### config.mk
export PLATFORM = ihp-sg13g2
export DESIGN_NAME = dispenser_ctrl_gen2_flat
export DESIGN_NICKNAME = d
export VERILOG_FILES = /design/src/rtl/dispenser_ctrl_gen2_if.sv /design/src/rtl/dispenser_ctrl_gen2.sv /design/src/flat_wrapper.sv
export SDC_FILE = /design/constraint.sdc
export NUM_CORES = 1
export LEC_CHECK = 0
export BUFFER_PORTS_ARGS = -buffer_cell sg13g2_buf_2
export CAP_MARGIN = 20
export CORE_UTILIZATION = 55
export DETAILED_ROUTE_END_ITERATION = 12
export GPL_TIMING_DRIVEN = 0
export HOLD_SLACK_MARGIN = 0.05
export PLACE_DENSITY = 0.8
export SYNTH_ARGS = -nofsm -noshare
export SYNTH_HDL_FRONTEND = slang
export SYNTH_SLANG_ARGS = --single-unit
### constraint.sdc
create_clock -name clk -period 2.2 [get_ports clk]
set_input_delay 0.44 -clock clk [delete_from_list [all_inputs] [get_ports clk]]
set_output_delay 0.44 -clock clk [all_outputs]
set_load 0.02 [all_outputs]
### src/rtl/dispenser_ctrl_gen2_if.sv
// Bundles the dispenser controller's sensor inputs and its display/actuator
// outputs so the controller and its environment share one connection.
//   tank_full, draw        : raw inputs, asynchronous to the controller clock
//   heater_on, valve_open  : actuator enables
//   state_o                : encoded controller state
//   led                    : one-hot state bar plus tick blinker
//   digit4..digit1         : active-low 7-segment patterns, digit4 leftmost
// master = environment (drives sensors); slave = controller.
interface dispenser_ctrl_gen2_if;
    logic       tank_full;
    logic       draw;
    logic       heater_on;
    logic       valve_open;
    logic [2:0] state_o;
    logic [7:0] led;
    logic [6:0] digit4;
    logic [6:0] digit3;
    logic [6:0] digit2;
    logic [6:0] digit1;

    modport master (
        output tank_full, draw,
        input  heater_on, valve_open, state_o, led, digit4, digit3, digit2, digit1
    );

    modport slave (
        input  tank_full, draw,
        output heater_on, valve_open, state_o, led, digit4, digit3, digit2, digit1
    );
endinterface

### src/rtl/dispenser_ctrl_gen2.sv
// Hot-water dispenser controller.
// Synchronises the tank-level and draw inputs through two flops each, runs a
// six-state FSM (EMPTY, HEATING, HOT, DRAWING, REHEAT, FAULT), times the
// heat/reheat/draw phases from a shared prescaled tick and drives the heater,
// the valve, a state LED bar and four 7-segment digits. Every output is a
// register loaded from the current state, so outputs trail the state by one
// clock.
// Ports:
//   clk  : clock
//   rst  : asynchronous active-high reset (also closes the valve at once)
//   bus  : slave side of dispenser_ctrl_gen2_if (sensors in, actuators and
//          display out)
module dispenser_ctrl_gen2 #(
    parameter int CLK_PER_TICK  = 50,
    parameter int HEAT_SECS     = 10,
    parameter int REHEAT_SECS   = 5,
    parameter int MAX_DRAW_SECS = 8,
    parameter int TW            = 16
) (
    input  logic                 clk,
    input  logic                 rst,
    dispenser_ctrl_gen2_if.slave bus
);

    localparam int              PW         = (CLK_PER_TICK > 1) ? $clog2(CLK_PER_TICK) : 1;
    localparam logic [PW-1:0]   PRESC_LAST = PW'(CLK_PER_TICK - 1);
    localparam int              SW         = (TW < 16) ? TW : 16;
    localparam logic [6:0]      SEG_BLANK  = 7'b1111111;
    localparam logic [6:0]      SEG_DASH   = 7'b1111110;
    localparam logic [6:0]      SEG_F      = 7'b0111000;

    typedef enum logic [2:0] {
        S_EMPTY   = 3'd0,
        S_HEATING = 3'd1,
        S_HOT     = 3'd2,
        S_DRAWING = 3'd3,
        S_REHEAT  = 3'd4,
        S_FAULT   = 3'd5
    } state_t;

    function automatic logic [6:0] hex7(input logic [3:0] n);
        logic [6:0] s;
        case (n)
            4'h0: s = 7'b0000001;
            4'h1: s = 7'b1001111;
            4'h2: s = 7'b0010010;
            4'h3: s = 7'b0000110;
            4'h4: s = 7'b1001100;
            4'h5: s = 7'b0100100;
            4'h6: s = 7'b0100000;
            4'h7: s = 7'b0001111;
            4'h8: s = 7'b0000000;
            4'h9: s = 7'b0000100;
            4'hA: s = 7'b0001000;
            4'hB: s = 7'b1100000;
            4'hC: s = 7'b0110001;
            4'hD: s = 7'b1000010;
            4'hE: s = 7'b0110000;
            default: s = 7'b0111000;
        endcase
        return s;
    endfunction

    // ---------------------------------------------------------------
    // Input synchronisers: bit 0 = tank_full, bit 1 = draw
    // ---------------------------------------------------------------
    logic [1:0] async_in;
    logic [1:0] sync_in;
    logic       full_s;
    logic       draw_s;

    assign async_in = {bus.draw, bus.tank_full};

    for (genvar gi = 0; gi < 2; gi++) begin : g_sync
        logic s1_q;
        logic s2_q;
        always_ff @(posedge clk or posedge rst) begin
            if (rst) begin
                s1_q <= 1'b0;
                s2_q <= 1'b0;
            end else begin
                s1_q <= async_in[gi];
                s2_q <= s1_q;
            end
        end
        assign sync_in[gi] = s2_q;
    end

    assign full_s = sync_in[0];
    assign draw_s = sync_in[1];

    // ---------------------------------------------------------------
    // State, timer and cup counter
    // ---------------------------------------------------------------
    state_t         state_q, state_d;
    logic [PW-1:0]  presc_q, presc_d;
    logic [TW-1:0]  remaining_q, remaining_d;
    logic [TW-1:0]  cups_q, cups_d;
    logic           tog_q, tog_d;
    logic           timed;
    logic           tick;
    logic           expiry;
    logic           cup_inc;

    assign timed  = (state_q == S_HEATING) || (state_q == S_DRAWING) || (state_q == S_REHEAT);
    assign tick   = timed && (presc_q == PRESC_LAST);
    // Expiry is the tick that would take remaining from 1 to 0.
    assign expiry = tick && (remaining_q == TW'(1));

    // State register
    always_ff @(posedge clk or posedge rst) begin
        if (rst) begin
            state_q <= S_EMPTY;
        end else begin
            state_q <= state_d;
        end
    end

    // Next-state logic; tank empty beats draw, draw beats expiry.
    always_comb begin
        state_d = state_q;
        cup_inc = 1'b0;
        case (state_q)
            S_EMPTY: begin
                if (full_s) state_d = S_HEATING;
            end
            S_HEATING: begin
                if (!full_s)     state_d = S_EMPTY;
                else if (expiry) state_d = S_HOT;
            end
            S_HOT: begin
                if (!full_s)     state_d = S_EMPTY;
                else if (draw_s) state_d = S_DRAWING;
            end
            S_DRAWING: begin
                if (!full_s) begin
                    state_d = S_EMPTY;
                end else if (!draw_s) begin
                    state_d = S_REHEAT;
                    cup_inc = 1'b1;
                end else if (expiry) begin
                    state_d = S_FAULT;
                end
            end
            S_REHEAT: begin
                if (!full_s)     state_d = S_EMPTY;
                else if (draw_s) state_d = S_DRAWING;
                else if (expiry) state_d = S_HOT;
            end
            S_FAULT: begin
                if (!full_s && !draw_s) state_d = S_EMPTY;
            end
            default: state_d = S_EMPTY;
        endcase
    end

    // Timer: any state change reloads (or zeroes) the timer, so a REHEAT ->
    // DRAWING redraw gets a fresh draw budget.
    always_comb begin
        presc_d     = '0;
        remaining_d = '0;
        if (state_d != state_q) begin
            case (state_d)
                S_HEATING: remaining_d = TW'(HEAT_SECS);
                S_REHEAT:  remaining_d = TW'(REHEAT_SECS);
                S_DRAWING: remaining_d = TW'(MAX_DRAW_SECS);
                default:   remaining_d = '0;
            endcase
        end else if (timed) begin
            if (tick) begin
                remaining_d = remaining_q - TW'(1);
            end else begin
                presc_d     = presc_q + PW'(1);
                remaining_d = remaining_q;
            end
        end
    end

    assign tog_d  = tog_q ^ tick;
    assign cups_d = (cup_inc && (cups_q != {TW{1'b1}})) ? cups_q + TW'(1) : cups_q;

    always_ff @(posedge clk or posedge rst) begin
        if (rst) begin
            presc_q     <= '0;
            remaining_q <= '0;
            cups_q      <= '0;
            tog_q       <= 1'b0;
        end else begin
            presc_q     <= presc_d;
            remaining_q <= remaining_d;
            cups_q      <= cups_d;
            tog_q       <= tog_d;
        end
    end

    // ---------------------------------------------------------------
    // Output logic (registered)
    // ---------------------------------------------------------------
    logic        heater_d, heater_q;
    logic        valve_d, valve_q;
    logic [2:0]  state_o_d, state_o_q;
    logic [7:0]  led_d, led_q;
    logic [TW-1:0] shown_src;
    logic [15:0] shown;
    logic [27:0] digits_q;

    always_comb begin
        heater_d  = (state_q == S_HEATING) || (state_q == S_REHEAT);
        valve_d   = (state_q == S_DRAWING);
        state_o_d = state_q;
        led_d     = 8'h00;
        case (state_q)
            S_EMPTY:   led_d[0] = 1'b1;
            S_HEATING: led_d[1] = 1'b1;
            S_HOT:     led_d[2] = 1'b1;
            S_DRAWING: led_d[3] = 1'b1;
            S_REHEAT:  led_d[4] = 1'b1;
            S_FAULT:   led_d[7] = 1'b1;
            default:   led_d    = 8'h00;
        endcase
        led_d[6] = tog_q;
    end

    // HOT shows the cup count; the timed states show remaining seconds.
    assign shown_src = (state_q == S_HOT) ? cups_q : remaining_q;
    assign shown     = 16'(shown_src[SW-1:0]);

    for (genvar gi = 0; gi < 4; gi++) begin : g_digit
        logic [6:0] seg_d;
        logic [6:0] seg_q;
        always_comb begin
            case (state_q)
                S_EMPTY: seg_d = SEG_DASH;
                S_FAULT: seg_d = (gi == 3) ? SEG_F : SEG_BLANK;
                default: seg_d = hex7(shown[gi*4 +: 4]);
            endcase
        end
        always_ff @(posedge clk or posedge rst) begin
            if (rst) begin
                seg_q <= SEG_BLANK;
            end else begin
                seg_q <= seg_d;
            end
        end
        assign digits_q[gi*7 +: 7] = seg_q;
    end

    always_ff @(posedge clk or posedge rst) begin
        if (rst) begin
            heater_q  <= 1'b0;
            valve_q   <= 1'b0;
            state_o_q <= 3'd0;
            led_q     <= 8'h00;
        end else begin
            heater_q  <= heater_d;
            valve_q   <= valve_d;
            state_o_q <= state_o_d;
            led_q     <= led_d;
        end
    end

    assign bus.heater_on  = heater_q;
    assign bus.valve_open = valve_q;
    assign bus.state_o    = state_o_q;
    assign bus.led        = led_q;
    assign bus.digit1     = digits_q[6:0];
    assign bus.digit2     = digits_q[13:7];
    assign bus.digit3     = digits_q[20:14];
    assign bus.digit4     = digits_q[27:21];

endmodule

### src/flat_wrapper.sv
// flat-port wrapper written by rule: the top's interface ports become plain ports
module dispenser_ctrl_gen2_flat 
#(
    parameter int CLK_PER_TICK  = 50,
    parameter int HEAT_SECS     = 10,
    parameter int REHEAT_SECS   = 5,
    parameter int MAX_DRAW_SECS = 8,
    parameter int TW            = 16
)
  (clk, rst, bus_tank_full, bus_draw, bus_heater_on, bus_valve_open, bus_state_o, bus_led, bus_digit4, bus_digit3, bus_digit2, bus_digit1);
  dispenser_ctrl_gen2_if bus_i ();
  input  logic clk;
  input  logic rst;
  input wire logic [$bits(bus_i.tank_full)-1:0] bus_tank_full;
  input wire logic [$bits(bus_i.draw)-1:0] bus_draw;
  output wire logic [$bits(bus_i.heater_on)-1:0] bus_heater_on;
  output wire logic [$bits(bus_i.valve_open)-1:0] bus_valve_open;
  output wire logic [$bits(bus_i.state_o)-1:0] bus_state_o;
  output wire logic [$bits(bus_i.led)-1:0] bus_led;
  output wire logic [$bits(bus_i.digit4)-1:0] bus_digit4;
  output wire logic [$bits(bus_i.digit3)-1:0] bus_digit3;
  output wire logic [$bits(bus_i.digit2)-1:0] bus_digit2;
  output wire logic [$bits(bus_i.digit1)-1:0] bus_digit1;
  assign bus_i.tank_full = bus_tank_full;
  assign bus_i.draw = bus_draw;
  assign bus_heater_on = bus_i.heater_on;
  assign bus_valve_open = bus_i.valve_open;
  assign bus_state_o = bus_i.state_o;
  assign bus_led = bus_i.led;
  assign bus_digit4 = bus_i.digit4;
  assign bus_digit3 = bus_i.digit3;
  assign bus_digit2 = bus_i.digit2;
  assign bus_digit1 = bus_i.digit1;
  dispenser_ctrl_gen2 #(.CLK_PER_TICK(CLK_PER_TICK), .HEAT_SECS(HEAT_SECS), .REHEAT_SECS(REHEAT_SECS), .MAX_DRAW_SECS(MAX_DRAW_SECS), .TW(TW)) u_core (.clk(clk), .rst(rst), .bus(bus_i));
endmodule
* After elaboration in Yosys (flattened, before gate mapping)
Memory sizes are Yosys's and may differ from the RTL's.
Index checks and enable logic that the tools add are counted.
W data, S select, Z words.
** Word-level totals
- Memories :: 4
- Latch bits :: 0
- Bits in read-only memories :: 448
- RAM bits :: 0
- Input bits :: 4
- Flip-flop bits (word level) :: 86
- Logic and storage cells :: 81
** Memories
- (no name shown) :: words 16, width 7, rd ports 1, clocked after Yosys merged registers in 0, wr ports 0, line dispenser_ctrl_gen2.sv:43 : case (n)
- (no name shown) :: words 16, width 7, rd ports 1, clocked after Yosys merged registers in 0, wr ports 0, line dispenser_ctrl_gen2.sv:43
- (no name shown) :: words 16, width 7, rd ports 1, clocked after Yosys merged registers in 0, wr ports 0, line dispenser_ctrl_gen2.sv:43
- (no name shown) :: words 16, width 7, rd ports 1, clocked after Yosys merged registers in 0, wr ports 0, line dispenser_ctrl_gen2.sv:43
** Cells by class
- Div/mod/pow operators :: 0
- Order comparisons :: 0
- Equality and inequality tests :: 13
- Shifts and indexed selects :: 0
- Add/subtract/negate cells :: 3
- Mux-type cells :: 33
- Multipliers :: 0
- Reduce and logical (&&, ||, !) cells :: 10
- Bitwise operators :: 1
** Operator list (count)
- $mux W16 :: 4
- $pmux W7 S2 :: 4
- $mux W3 :: 11
- $mux W6 :: 3
- $pmux W3 S6 :: 1
- $add A16 B1 Y16 const B :: 1
- $eq A16 B1 Y1 const B :: 1
- $ne A16 B16 Y1 const B :: 1
- $sub A16 B1 Y16 const B :: 1
- $pmux W4 S3 :: 1
- $eq A3 B2 Y1 const B :: 3
- $eq A3 B3 Y1 const B :: 3
- $mux W1 :: 9
- $add A6 B1 Y6 const B :: 1
- $eq A3 B1 Y1 const B :: 2
- $eq A6 B6 Y1 const B :: 1
- $logic_and A1 B1 Y1 :: 4
- $logic_not A3 Y1 :: 1
- $logic_or A1 B1 Y1 :: 3
- $ne A3 B3 Y1 :: 1
- $ne A3 B3 Y1 const B :: 1
- $logic_not A1 Y1 :: 2
- $xor A1 B1 Y1 :: 1

* Depth between registers and ports, before layout
Gate-level depths: netlist (run 1).
- Depth after elaboration :: 12
- Mapped depth :: 11

* Worst setup path before layout (run 1)
Ideal clock, no wire load.
- Path type :: register to register
- From :: reg u_core.state_q[1] (netlist: u_core.state_o_d[1])
- To :: reg u_core.g_digit[2].seg_q[5] (netlist: u_core.bus.digit3[5])
- Slack :: 0.951 ns
- Path buffers :: 4
- Data arrival time :: 1.110 ns
- Required time :: 2.062 ns
- Setup time :: 0.138 ns
- Cell stages (with the launch flop) :: 11
- Path through :: dfrbpq_1 -> buf_8 -> nor2b_2 -> buf_4 -> nand2_2 -> buf_8 -> inv_4 -> mux2_1 -> buf_4 -> or2_1 -> a221oi_1
** On the way
- Word-level cells in the longest chain between the ends :: 4
** RTL lines
- start: declaration :: line dispenser_ctrl_gen2.sv:95 : state_t state_q, state_d;
- start signal: assignment :: line dispenser_ctrl_gen2.sv:115 : state_q <= state_d;
- $eq A3 B2 Y1 :: line dispenser_ctrl_gen2.sv:225 : assign shown_src = (state_q == S_HOT) ? cups_q : remaining_q;
- $mux W16 :: line dispenser_ctrl_gen2.sv:225
- $mem_v2 Z16 W7
- $pmux W7 S2 * :: line dispenser_ctrl_gen2.sv:232 : case (state_q)
- end signal: assignment :: line dispenser_ctrl_gen2.sv:242 : seg_q <= seg_d;
- end: declaration :: line dispenser_ctrl_gen2.sv:230 : logic [6:0] seg_q;
Mark *: on every way between the ends. The rest lies on a longest branch, timed or not.
A chain may end at the register's enable or synchronous reset.

* Worst setup path after layout (run 1)
- From :: reg u_core.state_q[2] (netlist: u_core.state_o_d[2])
- To :: reg u_core.g_digit[3].seg_q[1] (netlist: u_core.bus.digit4[1])
** On the way
- Word-level cells in the longest chain between the ends :: 4
** RTL lines (line)
- $eq A3 B2 Y1 :: dispenser_ctrl_gen2.sv:225
- $mux W16 :: dispenser_ctrl_gen2.sv:225
- $mem_v2 Z16 W7
- $pmux W7 S2 * :: dispenser_ctrl_gen2.sv:232
- end signal: assignment :: dispenser_ctrl_gen2.sv:242
- end: declaration :: dispenser_ctrl_gen2.sv:230
Marks and branches as above.

==> summary.md, run 1 <==
| Metric | Value |
|---|---|
| Vias | `5146` |
| Grt ovf | `0` |
| Initial antenna violation count | `0` |
| Final Skew | `0.00732 ns` |
| Syn Area/Cell | `15.5 sq um` |
| Status | `finished with violations` |
| Wire length on Metal3 | `about 8500 um` |
| Sequential cell area fraction in the yosys report | `0.418` |
| Core box area | `17700 sq um` |
| Failing checks | `max-fanout violations` |
| Setup_tns | `0 ns` |
| Startpoint class of the critical path | `flop` |
| #FFs+latches synth | `85` |
| Detailed Route Iter0 Violations | `467` |
| WL Metal4 | `around 1800 um` |
| Area Overhead vs Synth | `12.6%` |
| CTS root buffer | `buf_4` |
| Top_reg_cell synth | `dfrbpq_1` |
| Max Freq | `0.482 GHz` |
| Final ANT Viol Nets | `0` |
| Fin crit period | `2.07 ns` |
| Clock Power Share | `0.291` |
| CP cell instances | `buf_4, buf_1, nor2b_2, buf_4, nand2_2, buf_8, buf_2, inv_4, buf_8, buf_1, buf_2, buf_1, a21oi_1, o21ai_1, a21oi_1` |
| Max incr delay on CP | `0.21 ns` |
| Arr. time, crit path | `between 2 and 2.5 ns` |
| Net Switching | `around 0.58 mW` |
| Worst slew pin tran | `~0.28 ns` |
| Number of max-cap violations | `0` |
| Ant diodes | `0` |
| GRT Total Usage | `0.0994` |
| Leading area contributor after synthesis | `dfrbpq_1` |
| Total die area | `28800 sq um` |
| Routed len/inst | `26.9 um` |
| # Taps | `0` |
| Pwr dens | `300 nW/um^2` |
| Post-DP Area | `approximately 11000 sq um` |
| Slew headroom | `0.890` |
| Fin. max-slew vios | `0` |
| Row count | `35` |
| Net Count, Synth | `645` |
| Cells after Synth | `641` |
| Crit path max-delay family | `buffers and inverters` |
| CP max stage cell | `buf_1` |
| Final estimated routing congestion in global placement | `between 0.5 and 0.6` |
| First-pass GRT wire length | `32600 um` |
| Pins over their fanout limit | `1` |
| Cell Area, Synth | `9960 sq um` |
| Final setup fails | `0` |
| DRC viols | `0` |
| RSZ-0062 raised after global routing | `no` |
| Int Power | `roughly 2.8 mW` |
| H-tree depth | `4` |
| Post-CTS Setup Repair Bufs | `0` |
| Share of cells above drive strength 1 | `0.169` |
| IO Pins | `45` |
| CTS tree | `built` |
| 1st-pass router iterations | `4` |
| Vias in the first global route | `4869` |
| Comb power frac | `0.076` |
| Buf/Inv on CP | `10` |
| # clock sinks | `85` |
| Final Cycle Share | `0.943` |
| DIE HEIGHT | `roughly 170 um` |
| Critical Path End Type | `flop` |
| Final #Nets | `763` |
| Synth cell types | `40` |
| Flop pwr share | `0.634` |
| Worst-skew pair later-pin latency | `roughly 0.34 ns` |
| Vias per cell | `6.70` |
| Cell area after layout | `11200 sq um` |
| Max Buffers Root-to-Sink | `2` |
| Sw Share | `0.173` |
| Cell repeated most along the worst path | `buf_1` |
| Leakage | `between 400 and 500 nW` |
| Clock buffer count from CTS | `17` |
| Synth area leaders | `dfrbpq_1, mux2_1, xnor2_1` |
| Dpl hpwl | `16200 um` |
| Metal2 wire length | `10200 um` |
| Commonest non-fill, non-tap cell in the layout | `dfrbpq_1` |
| VDD IR max | `2310 uV` |
| CP max FO | `8` |
| Post-layout util | `0.633` |
| Most frequent cells in the layout | `dfrbpq_1, buf_1, inv_1` |
| Die Width | `roughly 170 um` |
| Top cell type's share of synthesized area | `0.418` |
| Critical path type | `reg -> reg` |
| Hold crit path type | `in -> reg` |
| Worst Path Required | `2.41 ns` |
| Initial core utilization | `0.562` |
| Hold Fails Final Rpt | `0` |
| Largest net degree at the start of global routing | `17` |
| IO buf count | `43` |
| Final hold slack | `0.191 ns` |
| Yosys warns | `1` |
| Top routing layer in use | `Metal5` |
| Final wirelength | `20700 um` |
| CTS clk-pin slew, worst paths | `0.04 ns` |
==> flip-flops by register name (all words and copies together) (netlist names) <==
register / cells
u_core.bus.digit4: 7
u_core.bus.led: 7
u_core.bus.digit2: 7
u_core.full_s: 1
u_core.cups_q: 16
u_core.presc_q: 6
u_core.g_sync.s1_q: 2
u_core.bus.digit3: 7
u_core.tog_q: 1
u_core.state_o_d: 3
u_core.draw_s: 1
u_core.bus.digit1: 7
u_core.bus.state_o: 3
u_core.remaining_q: 16
u_core.bus.heater_on: 1
==> kinds of logic after synthesis <==
logic type | after synthesis | share of synthesized area
AOI/OAI and AO/OA | 105 | 0.116
and+or+nand+nor | 270 | 0.250
buffers and inverters | 119 | 0.117
muxes | 25 | 0.0455
other | 1 | 0.000729
DFF | 85 | 0.418
xor gates and xnor gates | 36 | 0.0525
==> path summary, 6_finish.rpt <==
kind	start	to	slack (ns)	depth (start not counted)
min in group asynchronous	rst	u_core.cups_q[9]	0.50	3
min reg2reg	u_core.g_sync[1].s1_q	u_core.draw_s	0.19	0
max in group asynchronous	rst	u_core.bus.led[3]	0.74	7
max	u_core.state_o_d[2]	u_core.bus.digit4[1]	0.13	15
min	bus_tank_full	u_core.g_sync[0].s1_q	0.19	1
max reg2reg	u_core.state_o_d[2]	u_core.bus.digit4[1]	0.13	15
==> layout make-up <==
type	count	area (sq um)
Inverter	55	305
Tie cell	1	7.26
Multi-Input combinational cell	436	4620
Sequential cell	85	4160
Buffer	64	858
Fill cell	905	6500
Timing Repair Buffer	99	802
Clock inverter	11	59.9
Clock buffer	17	392
==> what timing repair did <==
item                       in CTS  in global routing
hold buffers                    0                  0
gates resized for setup         1                  2
pin swaps                       0                  0
setup endpoints to repair       2                 12
==> through the flow <==
step           total power [mW]  setup slack (ns)  instances
3_3_place_gp               2.39            -0.453        684
5_1_grt                    3.47            0.0248        768
4_1_cts                    3.38           0.00463        768
6_report                   3.36             0.126        768
2_1_floorplan              2.32            0.0808        641
3_5_place_dp               2.40          -0.00632        740
==> power by group through the flow <==
stage / combinational [mW] / sequential [mW] / clock, mW
after floorplan: 0.166 / 2.16 / 0
after global placement: 0.231 / 2.16 / 0
after detailed placement: 0.252 / 2.15 / 0
after CTS: 0.254 / 2.13 / 0.992
after global routing: 0.278 / 2.13 / 1.06
final: 0.254 / 2.13 / 0.978
==> routing by layer <==
layer,up-vias,global-route usage
Metal2,2301,0.261
Metal4,20,0.00619
Metal5,-,0
Metal3,339,0.145
Metal1,2486,-
==> Yosys cell counts, types with 11 or more instances <==
library cell / instances
dfrbpq_1: 85
nor2_1: 55
inv_1: 54
nand2_1: 38
a21oi_1: 35
nand3_1: 31
xnor2_1: 30
o21ai_1: 28
a221oi_1: 27
mux2_1: 25
buf_1: 24
nor2b_1: 23
nor3_1: 22
buf_2: 18
nand4_1: 15
nor4_1: 15
and3_1: 12
buf_8: 12
nand2b_1: 12
and2_1: 11
==> worst reg2reg max path, delay by kind of cell, from the launching register on <==
kind | cells | stage delay [ns]
AO/OA/AOI/OAI | 3 | 0.31
buffers and inverters | 10 | 1.31
flip-flops | 1 | 0.18
AND/OR/NAND/NOR | 2 | 0.13
Power figures use the tool's default switching activity.
==> run 2: changes to the inputs <==
--- a/config.mk
+++ b/config.mk
@@ -5,13 +5,14 @@
 export SDC_FILE = /design/constraint.sdc
 export NUM_CORES = 1
 export LEC_CHECK = 0
+export ABC_AREA = 1
 export BUFFER_PORTS_ARGS = -buffer_cell sg13g2_buf_2
 export CAP_MARGIN = 20
-export CORE_UTILIZATION = 55
+export CORE_UTILIZATION = 53
 export DETAILED_ROUTE_END_ITERATION = 12
 export GPL_TIMING_DRIVEN = 0
 export HOLD_SLACK_MARGIN = 0.05
-export PLACE_DENSITY = 0.8
+export PLACE_DENSITY = 0.79
 export SYNTH_ARGS = -nofsm -noshare
 export SYNTH_HDL_FRONTEND = slang
 export SYNTH_SLANG_ARGS = --single-unit
==> run 2 against run 1 <==
  * The run still ends with max-fanout violations unresolved
  * Via count decreased by 24%
  * Sequential share of layout area increased by 7.9 points
  * Combinational power increased by 85%
  * Global-route usage decreased by 2.1 points
  * Power increased by 11%
==> summary.md, run 2 <==
| Metric | Value |
|---|---|
| Synth top cells by count | `inv_1, nand2_1, dfrbpq_1` |
| Crit. path cell count | `16 (+1)` |
| Final ANT Viol Nets | `0 (unchanged)` |
| Tot Pwr | `3.72 mW (+11%)` |
| CP cell instances | `nand2_2, nor2_2, nand2_2, nor2_2, nand3_1, nor2_2, nand2_2, nor2_2, nand3_1, nor3_2, nand3_1, nand3_1, buf_8, buf_16, buf_4, xnor2_1` |
| Reg2Reg Depth | `16 (+1)` |
| Most common cell in the netlist | `inv_1` |
| Hold Fails Final Rpt | `0 (unchanged)` |
| Critical path type | `reg -> reg` |
| Sequential cell area fraction in the yosys report | `0.507 (+0.0887)` |
| Worst Slack Setup Final | `0.167 ns (+0.0404 ns)` |
| Post-Place Setup Slack | `0.0255 ns (+0.0319 ns)` |
| Final setup fails | `0 (unchanged)` |
| RR Endpoint | `u_core.cups_q[0]` |
| FF-to-FF setup slack | `0.17 ns (+0.04 ns)` |
| Worst slew pin tran | `0.281 ns (+0.00419 ns)` |
| Vias | `3929 (-24%)` |
| Max Buffers Root-to-Sink | `2 (unchanged)` |
| H-tree depth | `4 (unchanged)` |
| Final wirelength | `14200 um (-31%)` |
| DRC viols | `0 (unchanged)` |
| Cells after Synth | `570 (-11%)` |
| Net Count, Synth | `574 (-11%)` |
| Pwr dens | `402 nW/um^2 (+34%)` |
| Hold crit path type | `in -> reg` |
| DIE HEIGHT | `160 um (-5.9%)` |
| Vias in the first global route | `3871 (-20%)` |
| Area Overhead vs Synth | `12.8%` |
| Clock Power Share | `0.259 (-0.032)` |
| Routed len/inst | `21.3 um (-21%)` |
| Non-Filler Instances | `667 (-13%)` |
| Cell area after layout | `9270 sq um (-17%)` |
| Initial antenna violation count | `0 (unchanged)` |
| Grt ovf | `0 (unchanged)` |
| Synth cell types | `30 (-25%)` |
| Max incr delay on CP | `0.22 ns (about the same)` |
| GRT Total Usage | `0.0788 (-0.0207)` |
| Crit path max-delay family | `simple AND/OR/NAND/NOR gates` |
| Vias per cell | `5.89 (-12%)` |
| Syn Area/Cell | `14.4 sq um (-7.2%)` |
| Cell Area, Synth | `8220 sq um (-18%)` |
| Sw Share | `0.200 (+0.0269)` |
| Setup_tns | `0 ns (unchanged)` |
| Cts hold-fix bufs | `0 (unchanged)` |
| Area of the multi-input gates | `3260 sq um (-30%)` |
| Total die area | `25400 sq um (-12%)` |
| CTS clk-pin slew, worst paths | `0.04 ns (about the same)` |
| Failing checks | `max-fanout violations` |
| Net Switching | `0.742 mW (+28%)` |
| Share of cells above drive strength 1 | `0.181 (+0.0121)` |
| Core box area | `15000 sq um (-15%)` |
| Initial core utilization | `0.548 (-0.0137)` |
| Clock buffer count from CTS | `17 (unchanged)` |
| Status | `finished with violations` |
| Final Cycle Share | `0.924 (-0.0184)` |
| Post-DP Area | `8770 sq um (-18%)` |
| CP max FO | `8 (unchanged)` |
| Fin crit period | `2.03 ns (-0.0404 ns)` |
| First-pass GRT wire length | `23600 um (-28%)` |
| CTS tree | `built` |
| Fill cells | `770 (-15%)` |
| Detailed Route Iter0 Violations | `265 (-43%)` |
| Final #Nets | `662 (-13%)` |
| IO buf count | `43 (unchanged)` |
| Hold Path Sink | `u_core.g_sync[0].s1_q` |
| # Taps | `0 (unchanged)` |
| VDD IR max | `10900 uV (+370%)` |
| Post-layout util | `0.619 (-0.0143)` |
| Most frequent cells in the layout | `inv_1, nand2_1, dfrbpq_1` |
| Biggest regs | `u_core.cups_q x16, u_core.remaining_q x16` |
| Worst Path Required | `2.41 ns (about the same)` |
| 1st-pass router iterations | `4 (unchanged)` |
| Critical Path End Type | `flop` |
| Ant diodes | `0 (unchanged)` |
| FF+latch area | `4170 sq um (+0.13%)` |
| Min-Delay Startpoint | `bus_tank_full` |
| Final hold slack | `0.188 ns (-0.00283 ns)` |
| Hold Path Cell Cnt | `1 (unchanged)` |
| Top cell type's share of synthesized area | `0.507 (+0.0887)` |
| Commonest non-fill, non-tap cell in the layout | `inv_1` |
| Synth area leaders | `dfrbpq_1, nand2_1, inv_1` |
| Leakage | `410 nW (-14%)` |
| Worst r2r src | `u_core.cups_q[0]` |
| Buf/Inv on CP | `3 (-7)` |
| Arr. time, crit path | `2.25 ns (-0.03 ns)` |
| Slew headroom | `0.888 (-0.00167)` |
| Flop pwr share | `0.615 (-0.019)` |
| Leading area contributor after synthesis | `dfrbpq_1` |
| Top_reg_cell synth | `dfrbpq_1` |
| Largest net degree at the start of global routing | `17 (unchanged)` |
| Fin. max-slew vios | `0 (unchanged)` |
| Dpl hpwl | `11000 um (-32%)` |
| Pins over their fanout limit | `1 (unchanged)` |
| # clock sinks | `85 (unchanged)` |
| #FFs+latches synth | `85 (unchanged)` |
| Int Power | `2.98 mW (+7.1%)` |
| Comb power frac | `0.126 (+0.050)` |
| Row count | `32 (-8.6%)` |
| Die Width | `160 um (-5.9%)` |
| IO Pins | `45 (unchanged)` |
| Final Skew | `0.00693 ns (-0.000384 ns)` |
| Yosys warns | `1 (unchanged)` |
| Final estimated routing congestion in global placement | `0.485 (-5.4%)` |
| CP max stage cell | `dfrbpq_2` |
| Number of max-cap violations | `0 (unchanged)` |
| Worst-skew pair later-pin latency | `0.34 ns (about the same)` |
| CTS root buffer | `buf_4` |
| Placed Cells | `636 (-14%)` |
| Startpoint class of the critical path | `flop` |
| Max Freq | `0.492 GHz (+2.0%)` |
## run 2: changes by cell type in the layout (fill, tap and decap cells not counted), moves of 17 or more
cell	previous run	this run
nand2_1	38	103
xnor2_1	30	13
buf_1	77	33
nand2_2	1	25
inv_1	65	116
buf_2	64	46
nor2b_1	23	2
mux2_1	25	0
a221oi_1	27	8
## run 2: area by class of cell
cell class | instances | area share
plain buffers | 15 | 0.0206
clock buffers | 17 | 0.0423
clock inverters | 11 | 0.00646
inverters | 109 | 0.0652
multi-input cells | 360 | 0.351
flip-flops and latches | 85 | 0.450
tie cells | 1 | 0.000783
repair buffers | 69 | 0.0634
## run 2: how the worst max path moves through the flow
stage,from,to
6_report,u_core.cups_q[0],u_core.cups_q[0]
5_1_grt,u_core.cups_q[0],u_core.cups_q[7]
4_1_cts,u_core.cups_q[1],u_core.cups_q[0]
3_5_place_dp,u_core.cups_q[0],u_core.cups_q[0]
3_3_place_gp,rst,u_core.bus.digit3[2]
2_1_floorplan,rst,u_core.bus.digit1[0]
## run 2: layer usage
| metal | wire length [um] | track usage |
|---|---|---|
| Metal2 | 7500 | 0.206 |
| Metal3 | 5890 | 0.117 |
| Metal4 | 847 | 0.00283 |
| Metal5 | 1 | 0 |
## run 2: repair_timing
action	in CTS	in global routing
gates cloned	0	0
pin swaps	0	2
resized for setup	1	6
setup buffers	0	3
endpoints found under the setup margin	1	10
## run 2: cells by family after synthesis
group,after synthesis,synth area share
AO/OA/AOI/OAI,88,0.103
XOR/XNOR,18,0.0318
buffers and inverters,124,0.0967
flip-flops,85,0.507
other,1,0.000883
AND/OR/NAND/NOR,254,0.260
## run 2: power groups by stage
stage | combinational (mW) | sequential [mW] | clock, mW
after floorplan | 0.303 | 2.31 | 0
after global placement | 0.440 | 2.32 | 0
after detailed placement | 0.467 | 2.31 | 0
after CTS | 0.470 | 2.29 | 0.984
after global routing | 0.524 | 2.30 | 1.05
final | 0.469 | 2.29 | 0.963
==> run 3: changes to the inputs <==
--- a/config.mk
+++ b/config.mk
@@ -12,7 +12,9 @@
 export DETAILED_ROUTE_END_ITERATION = 12
 export GPL_TIMING_DRIVEN = 0
 export HOLD_SLACK_MARGIN = 0.05
+export MAX_ROUTING_LAYER = Metal4
 export PLACE_DENSITY = 0.79
+export RECOVER_POWER = 25
 export SYNTH_ARGS = -nofsm -noshare
 export SYNTH_HDL_FRONTEND = slang
 export SYNTH_SLANG_ARGS = --single-unit
==> run 3 against run 2 <==
  * The run still ends with max-fanout violations unresolved
  * Sequential power barely moved
  * Clock-buffer cell count unchanged
  * Cell count stayed put
  * Routed wire length is essentially flat
  * Die area is the same
  * Non-clock buffer count unchanged
  * Clock power about the same
  * Largest cell class unchanged
==> summary.md, run 3 (synthesis gave the netlist of run 2 again) <==
| Metric | Value |
|---|---|
| DRC viols | `0 (unchanged)` |
| Worst Slack Setup Final | `0.169 ns (+0.00288 ns)` |
| H-tree depth | `4 (unchanged)` |
| Wire length on Metal3 | `5940 um (+0.83%)` |
| GRT Total Usage | `0.110 (+0.0309)` |
| Pins over their fanout limit | `1 (unchanged)` |
| Status | `finished with violations` |
| Critical path type | `reg -> reg` |
| First-pass GRT wire length | `23700 um (+0.46%)` |
| Leakage | `410 nW (about the same)` |
| Row count | `32 (unchanged)` |
| Die Width | `160 um (unchanged)` |
| Area of the multi-input gates | `3250 sq um (-0.11%)` |
| Detailed Route Iter0 Violations | `255 (-3.8%)` |
| Post-Place Setup Slack | `0.0255 ns (unchanged)` |
| Metal2 wire length | `7430 um (-0.95%)` |
| IO Pins | `45 (unchanged)` |
| Fin. max-slew vios | `0 (unchanged)` |
| Top routing layer in use | `Metal4` |
| Final estimated routing congestion in global placement | `0.598 (+23%)` |
| Area Overhead vs Synth | `12.7% (about the same)` |
| Number of max-cap violations | `0 (unchanged)` |
| Most frequent cells in the layout | `inv_1, nand2_1, dfrbpq_1` |
| Ant diodes | `0 (unchanged)` |
| Clock Power Share | `0.259 (about the same)` |
| Pwr dens | `402 nW/um^2 (about the same)` |
| Vias per cell | `5.92 (+0.48%)` |
| Comb power frac | `0.126 (about the same)` |
| Sw Share | `0.199 (-0.000227)` |
| Flop pwr share | `0.615 (about the same)` |
| Final Skew | `0.00646 ns (-0.000477 ns)` |
| Worst slew pin tran | `0.275 ns (-0.00609 ns)` |
| Max Buffers Root-to-Sink | `2 (unchanged)` |
| Share of cells above drive strength 1 | `0.180 (-0.00150)` |
| Worst Path Required | `2.41 ns (about the same)` |
| Hold Fails Final Rpt | `0 (unchanged)` |
| Slew headroom | `0.891 (+0.00243)` |
| # Taps | `0 (unchanged)` |
| Int Power | `2.98 mW (about the same)` |
| Worst-skew pair later-pin latency | `0.34 ns (about the same)` |
| Commonest non-fill, non-tap cell in the layout | `inv_1` |
| Final #Nets | `662 (unchanged)` |
| Dpl hpwl | `11000 um (unchanged)` |
| Fin crit period | `2.03 ns (-0.00288 ns)` |
| Final hold slack | `0.186 ns (-0.00199 ns)` |
| Cts hold-fix bufs | `0 (unchanged)` |
| Largest net degree at the start of global routing | `17 (unchanged)` |
| CP max FO | `8 (unchanged)` |
| Final wirelength | `14200 um (about the same)` |
| Grt ovf | `0 (unchanged)` |
| Critical Path End Type | `flop` |
| 1st-pass router iterations | `4 (unchanged)` |
| Clock buffer count from CTS | `17 (unchanged)` |
| Post-layout util | `0.618 (about the same)` |
| Hold crit path type | `in -> reg` |
| Initial antenna violation count | `0 (unchanged)` |
| Vias | `3948 (+0.48%)` |
| Fill cells | `771 (+0.13%)` |
| DIE HEIGHT | `160 um (unchanged)` |
| CTS root buffer | `buf_4` |
| VDD IR max | `10900 uV (-0.47%)` |
| Final setup fails | `0 (unchanged)` |
| Total die area | `25400 sq um (unchanged)` |
| CTS clk-pin slew, worst paths | `0.04 ns (about the same)` |
| Vias in the first global route | `3883 (+0.31%)` |
| Core box area | `15000 sq um (unchanged)` |
| Routed len/inst | `21.3 um (about the same)` |
| Max Freq | `0.492 GHz (+0.14%)` |
| WL Metal4 | `866 um (+2.2%)` |
| Final Cycle Share | `0.923 (-0.00131)` |
| # clock sinks | `85 (unchanged)` |
| IO buf count | `43 (unchanged)` |
| Arr. time, crit path | `2.25 ns (about the same)` |
| Biggest regs | `u_core.cups_q x16, u_core.remaining_q x16` |
| Net Switching | `0.741 mW (-0.14%)` |
| CTS tree | `built` |
| FF+latch area | `4170 sq um (unchanged)` |
| Failing checks | `max-fanout violations` |
| Startpoint class of the critical path | `flop` |
| Final ANT Viol Nets | `0 (unchanged)` |
| Initial core utilization | `0.548 (unchanged)` |
| Tot Pwr | `3.72 mW (about the same)` |
-- run 3: cell count changes in the layout (fill, tap and decap cells not counted) --
cell,previous run,this run
nand2_1,103,104
nand2_2,25,24
-- run 3: power by group through the flow --
stage                     Clock, mW  Sequential, mW  Combinational, mW
after floorplan                   0            2.31              0.303
after global placement            0            2.32              0.440
after detailed placement          0            2.31              0.467
after CTS                     0.984            2.29              0.470
after global routing           1.06            2.30              0.524
final                         0.963            2.29              0.468
-- run 3: final cells by class --
cell class | count | area share
Sequential cell | 85 | 0.450
Clock inverter | 11 | 0.00646
Clock buffer | 17 | 0.0423
Inverter | 109 | 0.0652
Multi-Input combinational cell | 360 | 0.351
Buffer | 15 | 0.0206
Timing Repair Buffer | 69 | 0.0635
Tie cell | 1 | 0.000784
-- run 3: worst paths after layout --
| path | startpoint | end | slack, ns | cells past startpoint |
|---|---|---|---|---|
| worst min register to register | u_core.g_sync[1].s1_q | u_core.draw_s | 0.20 | 0 |
| max in group asynchronous | rst | u_core.draw_s | 1.15 | 5 |
| worst min-delay path | bus_tank_full | u_core.g_sync[0].s1_q | 0.19 | 1 |
| worst max-delay path | u_core.cups_q[0] | u_core.cups_q[0] | 0.17 | 16 |
| min in group asynchronous | rst | u_core.remaining_q[4] | 0.50 | 3 |
| worst max register to register | u_core.cups_q[0] | u_core.cups_q[0] | 0.17 | 16 |
-- run 3: repair_timing --
action / 4_1_cts / 5_1_grt
pin swaps: 0 / 2
setup buffers: 0 / 3
resized for setup: 1 / 6
setup endpoints to repair: 1 / 10
-- run 3: stage by stage --
stage | std cells | area [sq um] | setup TNS, ns
after floorplan | 570 | 8220 | 0
final | 667 | 9260 | 0
after global placement | 613 | 8610 | -36.46
after detailed placement | 636 | 8770 | 0
after CTS | 664 | 9230 | 0
after global routing | 667 | 9260 | -0.0177
-- run 3: metal layers --
layer   vias up  track usage
Metal1     2029            -
Metal3      148        0.117
Metal5        -            -
Metal4        0      0.00283
Metal2     1771        0.207
-- run 3: worst max-delay path: stages (launching register included) --
cell and delay (ns):
dfrbpq_2 0.22, nand2_2 0.07, nor2_2 0.09, nand2_2 0.09
nor2_2 0.09, nand3_1 0.13, nor2_2 0.10, nand2_2 0.08
nor2_2 0.08, nand3_1 0.18, nor3_2 0.17, nand3_1 0.13
nand3_1 0.08, buf_8 0.10, buf_16 0.07, buf_4 0.12
xnor2_1 0.10
